--- config.mk ---
export PLATFORM = ihp-sg13g2
export DESIGN_NAME = instr_dispatch_fsm_flat
export DESIGN_NICKNAME = d
export VERILOG_FILES = /design/src/rtl/instr_dispatch_if.sv /design/src/rtl/instr_dispatch_fsm.sv /design/src/flat_wrapper.sv
export SDC_FILE = /design/constraint.sdc
export NUM_CORES = 1
export LEC_CHECK = 0
export BUFFER_PORTS_ARGS = -buffer_cell sg13g2_buf_4
export CAP_MARGIN = 20
export CORE_MARGIN = 20
export CORE_UTILIZATION = 53
export CTS_CLUSTER_SIZE = 5
export DETAILED_ROUTE_END_ITERATION = 6
export PLACE_DENSITY_LB_ADDON = 0.2
export SLEW_MARGIN = 10
export SYNTH_ARGS = -nofsm -noshare
export SYNTH_HDL_FRONTEND = slang
export SYNTH_SLANG_ARGS = --single-unit
export TNS_END_PERCENT = 5
--- constraint.sdc ---
create_clock -name clk -period 1.85 [get_ports clk]
set_input_delay 0.0925 -clock clk [delete_from_list [all_inputs] [get_ports clk]]
set_output_delay 0.0925 -clock clk [all_outputs]
set_load 0.01 [all_outputs]
--- src/rtl/instr_dispatch_if.sv ---
// Handshake and memory bus between the instruction sequencer (master) and
// the instruction memory, DDR loader and execution units (slave).
interface instr_dispatch_if #(
  parameter int INSTR_W = 64,
  parameter int ADDR_W  = 10,
  parameter int N_UNITS = 4,
  parameter int CNT_W   = 32
);
  logic               acc_enable;
  logic               i_mem_empty;
  logic [ADDR_W-1:0]  i_mem_addr;
  logic               i_mem_rd_en;
  logic [INSTR_W-1:0] i_mem_din;
  logic               fetch_req;
  logic               fetch_done;
  logic [INSTR_W-1:0] instr_out;
  logic [N_UNITS-1:0] unit_valid;
  logic [N_UNITS-1:0] unit_ready;
  logic [N_UNITS-1:0] unit_done;
  logic               busy;
  logic               halted;
  logic               illegal;
  logic [CNT_W-1:0]   retired;

  modport master (
    input  acc_enable, i_mem_empty, i_mem_din, fetch_done, unit_ready, unit_done,
    output i_mem_addr, i_mem_rd_en, fetch_req, instr_out, unit_valid,
           busy, halted, illegal, retired
  );

  modport slave (
    output acc_enable, i_mem_empty, i_mem_din, fetch_done, unit_ready, unit_done,
    input  i_mem_addr, i_mem_rd_en, fetch_req, instr_out, unit_valid,
           busy, halted, illegal, retired
  );
endinterface

--- src/rtl/instr_dispatch_fsm.sv ---
// Instruction sequencer: refills instruction memory from DDR, then fetches,
// decodes and dispatches each instruction to an execution unit until HALT.
module instr_dispatch_fsm #(
  parameter int INSTR_W = 64,
  parameter int ADDR_W  = 10,
  parameter int N_UNITS = 4,
  parameter int CNT_W   = 32
) (
  input  logic             clk,
  input  logic             rst,
  instr_dispatch_if.master bus
);

  typedef enum logic [2:0] {
    S_IDLE     = 3'd0,
    S_CHECK    = 3'd1,
    S_REFILL   = 3'd2,
    S_READ     = 3'd3,
    S_CAPTURE  = 3'd4,
    S_DISPATCH = 3'd5,
    S_WAIT     = 3'd6,
    S_HALT     = 3'd7
  } state_t;

  localparam logic [3:0] OP_NOP   = 4'hE;
  localparam logic [3:0] OP_HALT  = 4'hF;
  localparam logic [3:0] OP_UNITS = 4'(N_UNITS);

  function automatic logic [N_UNITS-1:0] unit_sel(input logic [3:0] op);
    if (op < OP_UNITS) begin
      unit_sel = N_UNITS'(1'b1) << op;
    end else begin
      unit_sel = {N_UNITS{1'b0}};
    end
  endfunction

  state_t             state_r, state_s;
  logic [ADDR_W-1:0]  pc_r;
  logic [CNT_W-1:0]   retired_r;
  logic               illegal_r;
  logic [INSTR_W-1:0] instr_r, instr_next_s;
  logic [N_UNITS-1:0] unit_valid_r, unit_valid_s;
  logic               fetch_req_r, fetch_req_s;
  logic               rd_en_r, rd_en_s;
  logic               busy_r, busy_s;
  logic               halted_r, halted_s;
  logic [3:0]         op_cur_s;
  logic [N_UNITS-1:0] sel_cur_s;
  logic               retire_s;
  logic               illegal_hit_s;

  assign op_cur_s  = instr_r[INSTR_W-1 -: 4];
  assign sel_cur_s = unit_sel(op_cur_s);

  // State register
  always_ff @(posedge clk) begin
    if (rst) begin
      state_r <= S_IDLE;
    end else begin
      state_r <= state_s;
    end
  end

  // Next-state decode; retire is folded into the DISPATCH/WAIT exit
  always_comb begin
    state_s       = state_r;
    retire_s      = 1'b0;
    illegal_hit_s = 1'b0;
    case (state_r)
      S_IDLE:    if (bus.acc_enable) state_s = S_CHECK; else state_s = S_IDLE;
      S_CHECK:   if (bus.i_mem_empty) state_s = S_REFILL; else state_s = S_READ;
      S_REFILL:  if (bus.fetch_done) state_s = S_READ; else state_s = S_REFILL;
      S_READ:    state_s = S_CAPTURE;
      S_CAPTURE: state_s = S_DISPATCH;
      S_DISPATCH: begin
        if (op_cur_s < OP_UNITS) begin
          if (|(bus.unit_ready & sel_cur_s)) state_s = S_WAIT; else state_s = S_DISPATCH;
        end else if (op_cur_s == OP_HALT) begin
          state_s = S_HALT;
        end else begin
          retire_s = 1'b1;
          if (op_cur_s != OP_NOP) illegal_hit_s = 1'b1; else illegal_hit_s = 1'b0;
        end
      end
      S_WAIT:    if (|(bus.unit_done & sel_cur_s)) retire_s = 1'b1; else retire_s = 1'b0;
      S_HALT:    if (bus.acc_enable) state_s = S_HALT; else state_s = S_IDLE;
      default:   state_s = S_IDLE;
    endcase
    if (retire_s) begin
      state_s = bus.acc_enable ? S_CHECK : S_IDLE;
    end else begin
      state_s = state_s;
    end
  end

  // Output decode from the upcoming state so every output leaves a flop
  always_comb begin
    instr_next_s = (state_r == S_CAPTURE) ? bus.i_mem_din : instr_r;
    unit_valid_s = (state_s == S_DISPATCH) ? unit_sel(instr_next_s[INSTR_W-1 -: 4])
                                           : {N_UNITS{1'b0}};
    fetch_req_s  = (state_s == S_REFILL);
    rd_en_s      = (state_s == S_READ);
    busy_s       = (state_s != S_IDLE) && (state_s != S_HALT);
    halted_s     = (state_s == S_HALT);
  end

  // Output registers
  always_ff @(posedge clk) begin
    if (rst) begin
      unit_valid_r <= {N_UNITS{1'b0}};
      fetch_req_r  <= 1'b0;
      rd_en_r      <= 1'b0;
      busy_r       <= 1'b0;
      halted_r     <= 1'b0;
    end else begin
      unit_valid_r <= unit_valid_s;
      fetch_req_r  <= fetch_req_s;
      rd_en_r      <= rd_en_s;
      busy_r       <= busy_s;
      halted_r     <= halted_s;
    end
  end

  // Program counter, retire counter, sticky illegal flag and instruction latch
  always_ff @(posedge clk) begin
    if (rst) begin
      pc_r      <= {ADDR_W{1'b0}};
      retired_r <= {CNT_W{1'b0}};
      illegal_r <= 1'b0;
      instr_r   <= {INSTR_W{1'b0}};
    end else begin
      if (retire_s) begin
        pc_r      <= pc_r + ADDR_W'(1);
        retired_r <= retired_r + CNT_W'(1);
      end else if (state_r == S_HALT && !bus.acc_enable) begin
        pc_r <= {ADDR_W{1'b0}};
      end
      if (state_r == S_IDLE && bus.acc_enable) begin
        illegal_r <= 1'b0;
      end else if (illegal_hit_s) begin
        illegal_r <= 1'b1;
      end
      instr_r <= instr_next_s;
    end
  end

  assign bus.i_mem_addr  = pc_r;
  assign bus.i_mem_rd_en = rd_en_r;
  assign bus.fetch_req   = fetch_req_r;
  assign bus.instr_out   = instr_r;
  assign bus.unit_valid  = unit_valid_r;
  assign bus.busy        = busy_r;
  assign bus.halted      = halted_r;
  assign bus.illegal     = illegal_r;
  assign bus.retired     = retired_r;

endmodule
--- src/flat_wrapper.sv ---
// flat-port wrapper written by rule: the top's interface ports become plain ports
module instr_dispatch_fsm_flat 
#(
  parameter int INSTR_W = 64,
  parameter int ADDR_W  = 10,
  parameter int N_UNITS = 4,
  parameter int CNT_W   = 32
)
  (clk, rst, bus_acc_enable, bus_i_mem_empty, bus_i_mem_din, bus_fetch_done, bus_unit_ready, bus_unit_done, bus_i_mem_addr, bus_i_mem_rd_en, bus_fetch_req, bus_instr_out, bus_unit_valid, bus_busy, bus_halted, bus_illegal, bus_retired);
  instr_dispatch_if #(.INSTR_W(INSTR_W), .ADDR_W(ADDR_W), .N_UNITS(N_UNITS), .CNT_W(CNT_W)) bus_i ();
  input  logic clk;
  input  logic rst;
  input wire logic [$bits(bus_i.acc_enable)-1:0] bus_acc_enable;
  input wire logic [$bits(bus_i.i_mem_empty)-1:0] bus_i_mem_empty;
  input wire logic [$bits(bus_i.i_mem_din)-1:0] bus_i_mem_din;
  input wire logic [$bits(bus_i.fetch_done)-1:0] bus_fetch_done;
  input wire logic [$bits(bus_i.unit_ready)-1:0] bus_unit_ready;
  input wire logic [$bits(bus_i.unit_done)-1:0] bus_unit_done;
  output wire logic [$bits(bus_i.i_mem_addr)-1:0] bus_i_mem_addr;
  output wire logic [$bits(bus_i.i_mem_rd_en)-1:0] bus_i_mem_rd_en;
  output wire logic [$bits(bus_i.fetch_req)-1:0] bus_fetch_req;
  output wire logic [$bits(bus_i.instr_out)-1:0] bus_instr_out;
  output wire logic [$bits(bus_i.unit_valid)-1:0] bus_unit_valid;
  output wire logic [$bits(bus_i.busy)-1:0] bus_busy;
  output wire logic [$bits(bus_i.halted)-1:0] bus_halted;
  output wire logic [$bits(bus_i.illegal)-1:0] bus_illegal;
  output wire logic [$bits(bus_i.retired)-1:0] bus_retired;
  assign bus_i.acc_enable = bus_acc_enable;
  assign bus_i.i_mem_empty = bus_i_mem_empty;
  assign bus_i.i_mem_din = bus_i_mem_din;
  assign bus_i.fetch_done = bus_fetch_done;
  assign bus_i.unit_ready = bus_unit_ready;
  assign bus_i.unit_done = bus_unit_done;
  assign bus_i_mem_addr = bus_i.i_mem_addr;
  assign bus_i_mem_rd_en = bus_i.i_mem_rd_en;
  assign bus_fetch_req = bus_i.fetch_req;
  assign bus_instr_out = bus_i.instr_out;
  assign bus_unit_valid = bus_i.unit_valid;
  assign bus_busy = bus_i.busy;
  assign bus_halted = bus_i.halted;
  assign bus_illegal = bus_i.illegal;
  assign bus_retired = bus_i.retired;
  instr_dispatch_fsm #(.INSTR_W(INSTR_W), .ADDR_W(ADDR_W), .N_UNITS(N_UNITS), .CNT_W(CNT_W)) u_core (.clk(clk), .rst(rst), .bus(bus_i));
endmodule
# --- Word-level counts from Yosys, hierarchy flattened ---
# Cells that the tools add are included.
totals:
  word_cells: 67
  regBits: 118
  output_inout_bits: 115
  input_bits: 77
classes:
  addsub: 2
  n_shift: 2
  n_reduce_logical: 11
  bitwise: 4
  mux: 21
  eq_ne: 14
  order_cmp: 2
ops:
  columns: ["op", "count"]
  rows:
  - ["64-bit 2-to-1 mux", 1]
  - ["32-bit by 1-bit adder with 32-bit output (second input constant)", 1]
  - ["3-bit one-hot mux with 7 select lines", 1]
  - ["10-bit 2-to-1 mux", 2]
  - ["3-bit equality test (second input constant)", 6]
  - ["3-bit by 2-bit equality test with 1-bit output (second input constant)", 4]
  - ["3-bit 2-to-1 mux", 4]
  - ["10-bit by 1-bit adder with 10-bit output (second input constant)", 1]
  - ["1-bit 2-to-1 mux", 10]
  - ["4-bit bitwise AND", 2]
  - ["4-bit by 3-bit less-than comparator with 1-bit output (second input constant)", 2]
  - ["4-bit OR reduction", 2]
  - ["1-bit by 4-bit left shift with 4-bit output (first input constant)", 2]
  - ["4-bit equality test (second input constant)", 1]
  - ["4-bit 2-to-1 mux", 1]
  - ["4-bit inequality test (second input constant)", 1]
  - ["3-bit by 1-bit equality test with 1-bit output (second input constant)", 1]
  - ["1-bit logical AND", 3]
  - ["3-bit logical NOT", 1]
  - ["3-bit inequality test (second input constant)", 1]
  - ["3-bit nonzero test", 1]
  - ["3-bit OR reduction", 1]
  - ["2-bit 2-to-1 mux", 1]
  - ["1-bit NOT", 2]
  - ["other kinds (4)", 4]

# --- Logic depth before layout (Yosys ltp) ---
# Gate-level depths: netlist of the first run.
logic_depth:
  ltp_word: 11
  mapped_depth: 9
  mapped_depth_nobuf: 5

# --- Worst setup path before layout of the first run ---
# No wires, ideal clock.
synth_path:
  path_kind: "register -> register"
  from: "reg u_core.instr_r[60] (netlist: u_core.bus.instr_out[60])"
  to: "reg u_core.unit_valid_r[0] (netlist: u_core.bus.unit_valid[0])"
  required_ns: 1.729
  setup_time_ns: 0.121
  stages_incl_launch_ff: 8
  path_buffers: 2
  period_less_slack_ns: 1.325
  t_arrival_ns: 1.204
  slack_ns: 0.525
  path_cell_list: "dfrbpq_1 > buf_16 > mux4_1 > a21o_1 > buf_4 > nand2b_1 > a221oi_1 > and4_1"
synth_via:
  elab_chain_cells: 11
  elab_cells_between_ends: 24
  classes_between: "order compare: 2; eq/ne: 2; shift: 2; mux: 11; bitwise: 4; reduce/logical: 3"
synth_rtl:
  columns: ["element", "line", "source"]
  rows:
  - ["start, declared", "instr_dispatch_fsm.sv:41", "logic [INSTR_W-1:0] instr_r, instr_next_s;"]
  - ["start signal, assigned", "instr_dispatch_fsm.sv:130", "instr_r <= {INSTR_W{1'b0}};"]
  - ["start signal, assigned", "instr_dispatch_fsm.sv:143", "instr_r <= instr_next_s;"]
  - ["4-bit by 3-bit less-than comparator with 1-bit output / 1-bit by 4-bit left shift with 4-bit output (equally long branches)", "instr_dispatch_fsm.sv:30, instr_dispatch_fsm.sv:76, instr_dispatch_fsm.sv:31", null]
  - ["4-bit 2-to-1 mux", "instr_dispatch_fsm.sv:30", "if (op < OP_UNITS) begin"]
  - ["4-bit bitwise AND", "instr_dispatch_fsm.sv:77", "if (|(bus.unit_ready & sel_cur_s)) state_s = S_WAIT; else state_s = S_DISPATCH;"]
  - ["4-bit OR reduction", "instr_dispatch_fsm.sv:77", null]
  - ["2-bit 2-to-1 mux", "instr_dispatch_fsm.sv:77", null]
  - ["3-bit 2-to-1 mux", "instr_dispatch_fsm.sv:76", "if (op_cur_s < OP_UNITS) begin"]
  - ["3-bit one-hot mux with 7 select lines", "instr_dispatch_fsm.sv:69", "case (state_r)"]
  - ["3-bit 2-to-1 mux", "instr_dispatch_fsm.sv:89", "if (retire_s) begin"]
  - ["3-bit equality test", "instr_dispatch_fsm.sv:99", "unit_valid_s = (state_s == S_DISPATCH) ? unit_sel(instr_next_s[INSTR_W-1 -: 4])"]
  - ["1-bit NOT (no line)", null, null]
  - ["3-bit OR reduction (no line)", null, null]
  - ["end signal, assigned", "instr_dispatch_fsm.sv:110", "unit_valid_r <= {N_UNITS{1'b0}};"]
  - ["end signal, assigned", "instr_dispatch_fsm.sv:116", "unit_valid_r <= unit_valid_s;"]
  - ["end, declared", "instr_dispatch_fsm.sv:42", "logic [N_UNITS-1:0] unit_valid_r, unit_valid_s;"]
# Parallel ways exist; a longest one is shown, timed or not.
# A chain may end at the register's enable or synchronous reset.

# --- Worst setup path in the final report of the first run ---
layout_path:
  from: "reg u_core.state_r[2]"
  to: "reg u_core.instr_r[59] (netlist: u_core.bus.instr_out[59])"
layout_via:
  elab_chain_cells: 1
layout_rtl:
  columns: ["element", "line", "source"]
  rows:
  - ["start, declared", "instr_dispatch_fsm.sv:37", "state_t state_r, state_s;"]
  - ["start signal, assigned", "instr_dispatch_fsm.sv:60", "state_r <= state_s;"]
  - ["3-bit equality test", "instr_dispatch_fsm.sv:98", "instr_next_s = (state_r == S_CAPTURE) ? bus.i_mem_din : instr_r;"]
# No other way between the ends.

==> run summary, run 1 <==
PortBufs -> 191
Worst r2r src -> u_core.state_r[2]
Share of cells above drive strength 1 -> 23.5%
Final routed DRC violation total -> 0
Max Clock Skew -> 0.00668 ns
Unrepaired setup endpoints after global routing -> no
Failing checks -> max-fanout violations
Pint -> 6.38 mW
Startpoint types -> register
Hold path endpoint -> u_core.bus.instr_out[11]
Top-count cell post-synth -> nand2_1
Vias in the first global route -> 6335
Switching pwr -> 1.33 mW
Hold Violations, Final -> 0
All-Layer GR Usage -> 13.1%
Fillcell total -> 605
Yosys warns -> 1
Comb pwr share -> 6.7%
Final min period -> 1.73 ns
Seq/Total Area, Yosys -> 54.2%
Via count -> 6450
Yosys cell types -> 38
Antenna Cells -> 0
Area leader, netlist -> dfrbpq_1
Multi-input logic area -> 4240 um2
Sw Ratio -> 17.3%
Worst path slowest cell -> dlygate4sd3_1
FF-to-FF setup slack -> 0.12 ns
Cells after synthesis -> 632
Depth of the worst hold-timing path -> 3
Final setup TNS -> 0 ns
Crit path cell chain -> buf_1, buf_1, nand2_1, buf_1, buf_1, nand2_1, a21oi_1, dlygate4sd3_1
CTS root buf -> buf_8
Routability cong. -> 0.586
Initial antenna violation count -> 0
Syn Area/Cell -> 16.9 um2
H-tree Lvls -> 5
TritonCTS clock tree -> done
Worst path top cell family by delay -> buffers and inverters
DRT Wirelength -> 32100 um
Setup CP Type -> register to register
CTS Buffer Depth -> 3
Post-CTS Resized -> 0
Synthesized flop and latch total -> 118
P per Cell Area -> 458 nW/um2
1st-pass router iterations -> 4
CTS buffer count -> 49
Period utilization -> 93.6%
CP peak stage delay -> 0.38 ns
Hold crit path type -> primary input to register
Reg clk slew, reported paths -> 0.02 ns
Layout area overhead -> 57.8%
Initial core utilization -> 55.4%
First-pass GRT wire length -> 48700 um
Tap cells -> 0
Fin nets -> 1144
CP Capture Type -> register
Crit path max fanout -> 7
Worst hold slack -> 0.282 ns
CP required -> 2.09 ns
Sequential Power Share -> 46.2%
Max capacitance violation total -> 0
Placement Cell Area -> 14200 um2
Final Max Tran Viols -> 0
Max-fanout violation count -> 1
Antenna Nets Post-Route -> 0
Design Area, Final -> 16800 um2
Most used cell, CP -> buf_1
Least-Margin Pin Slew -> 0.470 ns
Clock sinks -> 118
Largest net degree at the start of global routing -> 17
Mean number of vias per cell -> 6.00
Max Freq -> 578 MHz
Die area -> 33100 um2
Primary FF master, synth -> dfrbpq_1
Worst VDD drop -> 11500 uV
Clock group share of total power -> 47.1%
Io pins -> 192
Post-CTS setup buffers -> 0
Die X -> 182 um
FP Rows -> 36
Cell Area, Synth -> 10700 um2
R2R depth -> 8
Post-route insts no fill -> 1075
Relative slew margins -> 81.3%
Top cells by count, synth -> nand2_1, dfrbpq_1, a21oi_1
Hold Path Origin -> rst
Cells after DPL -> 948
Synth area leaders -> dfrbpq_1, nand2_1, a21oi_1
Outcome -> finished with violations
Clk Latency, worst-skew pair -> 0.36 ns
Die height -> 182 um
Dpl hpwl -> 20600 um
Register area -> 5780 um2
Buf/Inv on CP -> 5
Core footprint -> 19300 um2
Pleak -> 327 nW
Iter 0 DRT Violations -> 650
Post-synth top area share -> 54.2%
Total congestion overflow -> 0
Cts hold-fix bufs -> 68
Wire per inst -> 29.9 um
Setup Viol. Count Final -> 0
CP Data Arrival Time -> 1.97 ns
R2r endpoint -> u_core.bus.instr_out[59]
==> through the flow <==
| stage | setup WS [ns] | utilization [%] | total power [mW] |
|---|---|---|---|
| floorplan | 0.525 | - | 3.78 |
| global placement | 0.336 | 73.6 | 3.96 |
| detailed placement | 0.266 | 73.6 | 3.97 |
| CTS | 0.251 | 87.4 | 7.65 |
| global route | 0.0296 | 87.4 | 7.89 |
| finish | 0.119 | 87.4 | 7.72 |
==> placed cells by master, fill, tap and decap left out, types with 6 or more instances in the layout <==
master	synthesis	routed
a21oi_1	104	104
and2_1	9	9
and4_1	11	11
buf_1	26	56
buf_16	1	16
buf_4	8	191
buf_8	6	35
dfrbpq_1	118	118
dlygate4sd3_1	0	68
inv_1	10	20
nand2_1	150	150
nand3_1	16	16
nand3b_1	7	7
nand4_1	21	21
nor2_1	15	15
nor2b_1	11	11
o21ai_1	38	38
or3_1	20	20
tiehi	1	118
xnor2_1	6	6
==> logic make-up (layout without fill, tap and decap cells) <==
kind of cell           Yosys count  after routing  synth area share (%)
flip-flops                     118            118                  54.2
AND/OR/NAND/NOR                284            284                  23.8
XOR/XNOR                         6              6                 0.816
multiplexers                     7              7                  1.56
buffers and inverters           62            388                  6.05
AO/OA/AOI/OAI                  154            154                  13.5
other                            1            118                0.0680
==> tightest hold or removal path, stage by stage <==
cell           delay [ns]
dlygate4sd3_1        0.36
buf_4                0.12
a21oi_1              0.04
==> routing by layer <==
metal   up-vias  GRT usage (%)  wire length (um)
Metal1     3042              -                 -
Metal2     3062           36.9             17800
Metal3      342           16.5             11700
Metal4        4           1.58              2520
Metal5        -              0                24
==> worst max path at each step <==
stage / startpoint / end / slack, ns / depth (start not counted)
6_report: u_core.state_r[2] / u_core.bus.instr_out[59] / 0.12 / 8
5_1_grt: u_core.state_r[2] / u_core.bus.instr_out[59] / 0.03 / 8
4_1_cts: u_core.bus.instr_out[60] / u_core.bus.retired[27] / 0.25 / 6
3_5_place_dp: u_core.bus.instr_out[60] / u_core.bus.retired[8] / 0.27 / 6
3_3_place_gp: u_core.bus.instr_out[60] / u_core.bus.retired[8] / 0.34 / 6
2_1_floorplan: u_core.bus.instr_out[60] / u_core.bus.unit_valid[0] / 0.53 / 7
==> area by class of cell <==
class	instances	area share, %
clock inverter	10	0.323
timing repair buffer	319	25.9
sequential	118	34.3
inverter	10	0.323
clock buffer	49	8.93
multi-input combinational	451	25.2
tie	118	5.08
==> power by group through the flow <==
stage	logic (mW)	registers (mW)	clock network [mW]
after floorplan	0.185	3.59	0
after global placement	0.372	3.59	0
after detailed placement	0.382	3.59	0
after CTS	0.482	3.56	3.61
after global routing	0.549	3.57	3.78
final	0.514	3.57	3.63
==> sequential cells by signal, summed over array words and instances (netlist names) <==
register / flops
u_core.bus.busy: 1
u_core.bus.unit_valid: 4
u_core.bus.instr_out: 64
u_core.state_r: 3
u_core.bus.i_mem_rd_en: 1
u_core.bus.illegal: 1
u_core.bus.retired: 32
u_core.bus.i_mem_addr: 10
u_core.bus.halted: 1
u_core.bus.fetch_req: 1
Note: power is estimated with default switching activity, not from simulation.
==> inputs of run 2 (changes only) <==
BUFFER_PORTS_ARGS = not set   (was -buffer_cell sg13g2_buf_4)
CORE_UTILIZATION = 62   (was 53)
DONT_BUFFER_PORTS = 1   (was not set)
clock period = 1.9 ns   (was 1.85 ns; I/O delays follow)
==> run 2 against run 1 <==
  * The flow still finishes with violations (max-fanout violations)
  * Via count shrank 12%
  * Core utilization shrank 4.9 points
  * Critical path depth shrank 1
  * Largest cell class unchanged
  * Combinational power shrank 36%
  * Maximum frequency shrank 2.6%
  * Critical path type unchanged
  * Design area shrank 18%
==> run summary, run 2 (synthesis gave the netlist of run 1 again) <==
Final Core Density -> 82.5% (-4.9 points)
Reg clk slew, reported paths -> 0.04 ns (+0.02 ns)
Most common cell after layout, fill and taps aside -> nand2_1
Final min period -> 1.78 ns (+0.0468 ns)
Worst setup path endpoint -> u_core.bus.i_mem_addr[8]
Pleak -> 286 nW (-12%)
Antenna Cells -> 0 (unchanged)
Total congestion overflow -> 0 (unchanged)
Tap cells -> 0 (unchanged)
Antenna Nets Post-Route -> 0 (unchanged)
Clock sinks -> 118 (unchanged)
TritonCTS clock tree -> done
Worst r2r src -> u_core.state_r[1]
Io pins -> 192 (unchanged)
Max Clock Skew -> 0.00949 ns (+0.00281 ns)
Hold crit path type -> primary input to register
Routability cong. -> 0.520 (-11%)
CP peak stage delay -> 0.40 ns (+0.02 ns)
Crit path max fanout -> 6 (-1)
CP Capture Type -> register
Wire per inst -> 29.4 um (-1.5%)
Fillcell total -> 610 (+0.83%)
1st-pass router iterations -> 5 (+1)
H-tree Lvls -> 5 (unchanged)
All-Layer GR Usage -> 12.0% (-1.0 points)
P per Cell Area -> 420 nW/um2 (-8.2%)
Failing checks -> max-fanout violations
Mean number of vias per cell -> 6.22 (+3.7%)
CTS Buffer Depth -> 3 (unchanged)
Largest net degree at the start of global routing -> 86 (+69)
Register area -> 5780 um2 (unchanged)
Commonest non-fill, non-tap cells in the layout -> nand2_1, dfrbpq_1, tiehi
Max capacitance violation total -> 0 (unchanged)
Cells after DPL -> 740 (-22%)
Vias in the first global route -> 5260 (-17%)
Die height -> 171 um (-5.9%)
Worst VDD drop -> 5450 uV (-53%)
FF-to-FF setup slack -> 0.12 ns (about the same)
Iter 0 DRT Violations -> 439 (-32%)
R2r endpoint -> u_core.bus.i_mem_addr[8]
Share of cells above drive strength 1 -> 8.00% (-16 points)
Fin nets -> 982 (-14%)
Clk Latency, worst-skew pair -> 0.42 ns (+0.06 ns)
Max Freq -> 562 MHz (-2.6%)
Post-route insts no fill -> 913 (-15%)
Period utilization -> 93.6% (about the same)
Final setup TNS -> 0 ns (unchanged)
Startpoint types -> register
CP startpoint -> u_core.state_r[1]
Crit path cell chain -> nor2b_1, nand4_1, buf_1, a21oi_1, xnor2_1, nor3_1, dlygate4sd3_1
Via count -> 5679 (-12%)
Initial antenna violation count -> 0 (unchanged)
CTS root buf -> buf_4
Unrepaired setup endpoints after global routing -> no
Least-Margin Pin Slew -> 0.329 ns (-0.141 ns)
Layout area overhead -> 30.1%
Die X -> 171 um (-5.9%)
Core footprint -> 16800 um2 (-13%)
Die area -> 29300 um2 (-11%)
Worst hold slack -> 0.0513 ns (-0.230 ns)
DRT Wirelength -> 26900 um (-16%)
Final routed DRC violation total -> 0 (unchanged)
Outcome -> finished with violations
Hold Violations, Final -> 0 (unchanged)
Dpl hpwl -> 16900 um (-18%)
Initial core utilization -> 63.4% (+8.0 points)
CP Data Arrival Time -> 2.07 ns (+0.10 ns)
PortBufs -> 0 (-100%)
Multi-input logic area -> 4250 um2 (+0.26%)
Relative slew margins -> 86.9% (+5.6 points)
Final Max Tran Viols -> 0 (unchanged)
Worst path slowest cell -> dlygate4sd3_1
Max FFs per register -> 64 (unchanged)
CTS buffer count -> 49 (unchanged)
R2R depth -> 7 (-1)
Max-fanout violation count -> 1 (unchanged)
FP Rows -> 34 (-5.6%)
CP required -> 2.20 ns (+0.11 ns)
Setup Viol. Count Final -> 0 (unchanged)
Setup CP Type -> register to register
First-pass GRT wire length -> 39400 um (-19%)
run 2: changes by cell type in the layout (fill, tap and decap cells not counted):
| cell | before | now |
|---|---|---|
| buf_1 | 56 | 50 |
| nor2_2 | 1 | 2 |
| buf_2 | 2 | 11 |
| nand2_2 | 0 | 2 |
| buf_8 | 35 | 17 |
| nor2_1 | 15 | 14 |
| nand2_1 | 150 | 148 |
| dlygate4sd3_1 | 68 | 95 |
| buf_4 | 191 | 33 |
| buf_16 | 16 | 0 |
run 2: repair_timing:
| item | CTS | global route |
|---|---|---|
| hold buffers | 95 | 0 |
| endpoints found under the hold margin | 117 | 0 |
| endpoints found under the setup margin | 0 | 20 |
| resized for setup | 0 | 11 |
| setup buffers | 0 | 4 |
run 2: critical path, delay by kind of cell (launching register included):
family	cells	cell delay (ns)
XOR/XNOR	1	0.08
AND/OR/NAND/NOR	3	0.59
flip-flops	1	0.22
AO/OA/AOI/OAI	1	0.14
buffers and inverters	2	0.61
run 2: layout make-up:
type	count	share of cell area [%]
Clock inverter	10	0.392
Multi-Input combinational cell	451	30.6
Tie cell	118	6.17
Inverter	10	0.392
Clock buffer	49	6.17
Sequential cell	118	41.6
Timing Repair Buffer	157	14.7
run 2: how the worst min path moves through the flow:
stage | slack [ns] | endpoint | start | cells past startpoint
global route | 0.03 | u_core.bus.halted | bus_acc_enable | 3
floorplan | 0.20 | u_core.bus.instr_out[0] | bus_i_mem_din[0] | 2
global placement | 0.19 | u_core.bus.retired[8] | rst | 1
finish | 0.05 | u_core.bus.halted | bus_acc_enable | 3
detailed placement | 0.19 | u_core.bus.illegal | bus_acc_enable | 1
CTS | 0.03 | u_core.bus.halted | bus_acc_enable | 3
run 2: routing by layer:
metal / routed length, um / global-route usage [%]
Metal5: 0 / 0
Metal2: 14300 / 33.4
Metal4: 2160 / 1.43
Metal3: 10400 / 15.7
run 2: metrics by stage:
step	power (mW)	worst slack, ns	cell area, um2
after CTS	5.80	0.0162	13700
final	5.84	0.122	13900
after detailed placement	3.69	0.293	11300
after global placement	3.68	0.316	11300
after floorplan	3.68	0.575	11500
after global routing	6.01	0.00466	13900
run 2: report_power, final:
| group | total [mW] | switching (mW) | internal [mW] |
|---|---|---|---|
| Clock | 2.03 | 0.771 | 1.26 |
| Sequential | 3.48 | 0.0426 | 3.43 |
| Combinational | 0.329 | 0.173 | 0.155 |
| Total | 5.84 | 0.987 | 4.85 |
==> inputs of run 3 (changes only) <==
CORE_ASPECT_RATIO = 0.75   (was not set)
CTS_CLUSTER_SIZE = 6   (was 5)
==> run 3 against run 2 <==
  * The run ends with max-fanout violations, negative setup slack unresolved
  * Final cell count up 0.66%
  * Via count up 11%
  * Combinational power up 9.1%
  * Design area up 5.1%
  * Clock-buffer cell count unchanged
  * Register-to-register slack worse by 0.19 ns
  * First-iteration DRC count up 29%
  * Critical path type unchanged
  * Clock power up 76%
  * Largest power group is now clock
  * Largest cell class unchanged
  * Die area up 0.37%
  * Routed wire length up 22%
==> run summary, run 3 (synthesis gave the netlist of run 1 again) <==
All-Layer GR Usage -> 13.8% (+1.8 points)
TritonCTS clock tree -> done
Worst setup margin -> -0.0640 ns (-0.186 ns)
Via count -> 6303 (+11%)
First-pass GRT wire length -> 45300 um (+15%)
Hold Violations, Final -> 0 (unchanged)
Setup Viol. Count Final -> 5 (+5)
Layout area overhead -> 36.8%
Die height -> 154 um (-10%)
CP Data Arrival Time -> 2.22 ns (+0.15 ns)
Unrepaired setup endpoints after global routing -> yes
CP required -> 2.15 ns (-0.05 ns)
Pleak -> 265 nW (-7.5%)
Iter 0 DRT Violations -> 568 (+29%)
CP startpoint -> u_core.bus.instr_out[63]
Max FFs per register -> 64 (unchanged)
H-tree Lvls -> 5 (unchanged)
Share of cells above drive strength 1 -> 7.73% (-0.27 points)
Core footprint -> 16600 um2 (-1.6%)
Hold Path Origin -> bus_i_mem_din[63]
Crit path max fanout -> 6 (unchanged)
Antenna Nets Post-Route -> 0 (unchanged)
Tap cells -> 0 (unchanged)
Clk Latency, worst-skew pair -> 0.37 ns (-0.05 ns)
Failing checks -> max-fanout violations, negative setup slack
1st-pass router iterations -> 5 (unchanged)
PortBufs -> 0 (unchanged)
Total congestion overflow -> 0 (unchanged)
Reg clk slew, reported paths -> 0.03 ns (about the same)
Hold crit path type -> primary input to register
Least-Margin Pin Slew -> 0.482 ns (+0.153 ns)
CTS Buffer Depth -> 3 (unchanged)
Setup CP Type -> register to register
Clock sinks -> 118 (unchanged)
Final Max Tran Viols -> 0 (unchanged)
Die area -> 29400 um2 (+0.37%)
CP Capture Type -> register
Worst r2r src -> u_core.bus.instr_out[63]
Startpoint types -> register
Outcome -> finished with violations
Final routed DRC violation total -> 0 (unchanged)
Relative slew margins -> 80.8% (-6.1 points)
FP Rows -> 29 (-15%)
DRT Wirelength -> 32700 um (+22%)
Io pins -> 192 (unchanged)
Antenna Cells -> 0 (unchanged)
R2R depth -> 7 (unchanged)
Commonest non-fill, non-tap cells in the layout -> nand2_1, dfrbpq_1, tiehi
Max Clock Skew -> 0.0155 ns (+0.00601 ns)
Depth of the worst hold-timing path -> 3 (unchanged)
CTS root buf -> buf_8
Initial core utilization -> 64.4% (+1.0 points)
Mean number of vias per cell -> 6.86 (+10%)
Final min period -> 1.96 ns (+0.186 ns)
Worst hold slack -> 0.0765 ns (+0.0252 ns)
Period utilization -> 103% (+9.8 points)
P per Cell Area -> 509 nW/um2 (+21%)
Max-fanout violation count -> 1 (unchanged)
Worst VDD drop -> 12300 uV (+130%)
Die X -> 192 um (+12%)
Final setup TNS -> -0.0950 ns (-0.0950 ns)
Max Freq -> 509 MHz (-9.5%)
Vias in the first global route -> 5696 (+8.3%)
Max capacitance violation total -> 0 (unchanged)
Fin nets -> 988 (+0.61%)
Wire per inst -> 35.6 um (+21%)
Most common cell after layout, fill and taps aside -> nand2_1
Fillcell total -> 443 (-27%)
Dpl hpwl -> 17200 um (+1.7%)
CTS buffer count -> 49 (unchanged)
Routability cong. -> 0.565 (+8.6%)
Initial antenna violation count -> 0 (unchanged)
Largest net degree at the start of global routing -> 84 (-2.3%)
[run 3: cell count changes in the layout (fill, tap and decap cells not counted), sizes merged]
cell and delta:
dlygate4sd3 +4, buf +2
[run 3: worst max-delay path: stages, from the launching register on]
cell and delay, ns:
dfrbpq_1 0.29, nand4_1 0.29, nand4_1 0.20, buf_1 0.21, a21oi_1 0.15, o21ai_1 0.19, a21oi_1 0.10, dlygate4sd3_1 0.39
[run 3: metal layers]
metal   GRT usage (%)  routed length, um
Metal2           38.6              16600
Metal3           17.6              12300
Metal4           1.92               3730
Metal5              0                 81
[run 3: area by class of cell]
class                           instances  area [um2]  area share [%]
Timing Repair Buffer                  163        2100            14.4
Inverter                               10        54.4           0.373
Multi-Input combinational cell        451        4250            29.1
Clock inverter                         10        54.4           0.373
Sequential cell                       118        5780            39.6
Tie cell                              118         856            5.87
Clock buffer                           49        1500            10.3
[run 3: power by group]
part	total, mW	internal [mW]	switching [mW]
sequential	3.49	3.45	0.0483
combinational	0.359	0.161	0.198
clock	3.57	2.51	1.06
[run 3: what timing repair did]
action,CTS,global route
hold buffers,99,0
endpoints found under the setup margin,0,21
resized for setup,0,11
setup buffers,0,12
endpoints found under the hold margin,117,0
[run 3: worst paths after layout]
kind / end / slack, ns
max: u_core.bus.i_mem_addr[6] / -0.06
min: u_core.bus.unit_valid[2] / 0.08
max reg2reg: u_core.bus.i_mem_addr[6] / -0.06
min reg2reg: u_core.bus.instr_out[30] / 0.34
[run 3: per-stage QoR]
stage | setup WS (ns) | instances | power [mW] | util [%] | area [um2]
4_1_cts | 0.0113 | 894 | 7.29 | 86.8 | 14400
6_report | -0.0640 | 919 | 7.42 | 88.1 | 14600
2_1_floorplan | 0.575 | 749 | 3.68 | - | 11500
5_1_grt | -0.144 | 919 | 7.56 | 88.1 | 14600
3_3_place_gp | 0.319 | 736 | 3.68 | 67.7 | 11200
3_5_place_dp | 0.190 | 736 | 3.69 | 67.7 | 11200
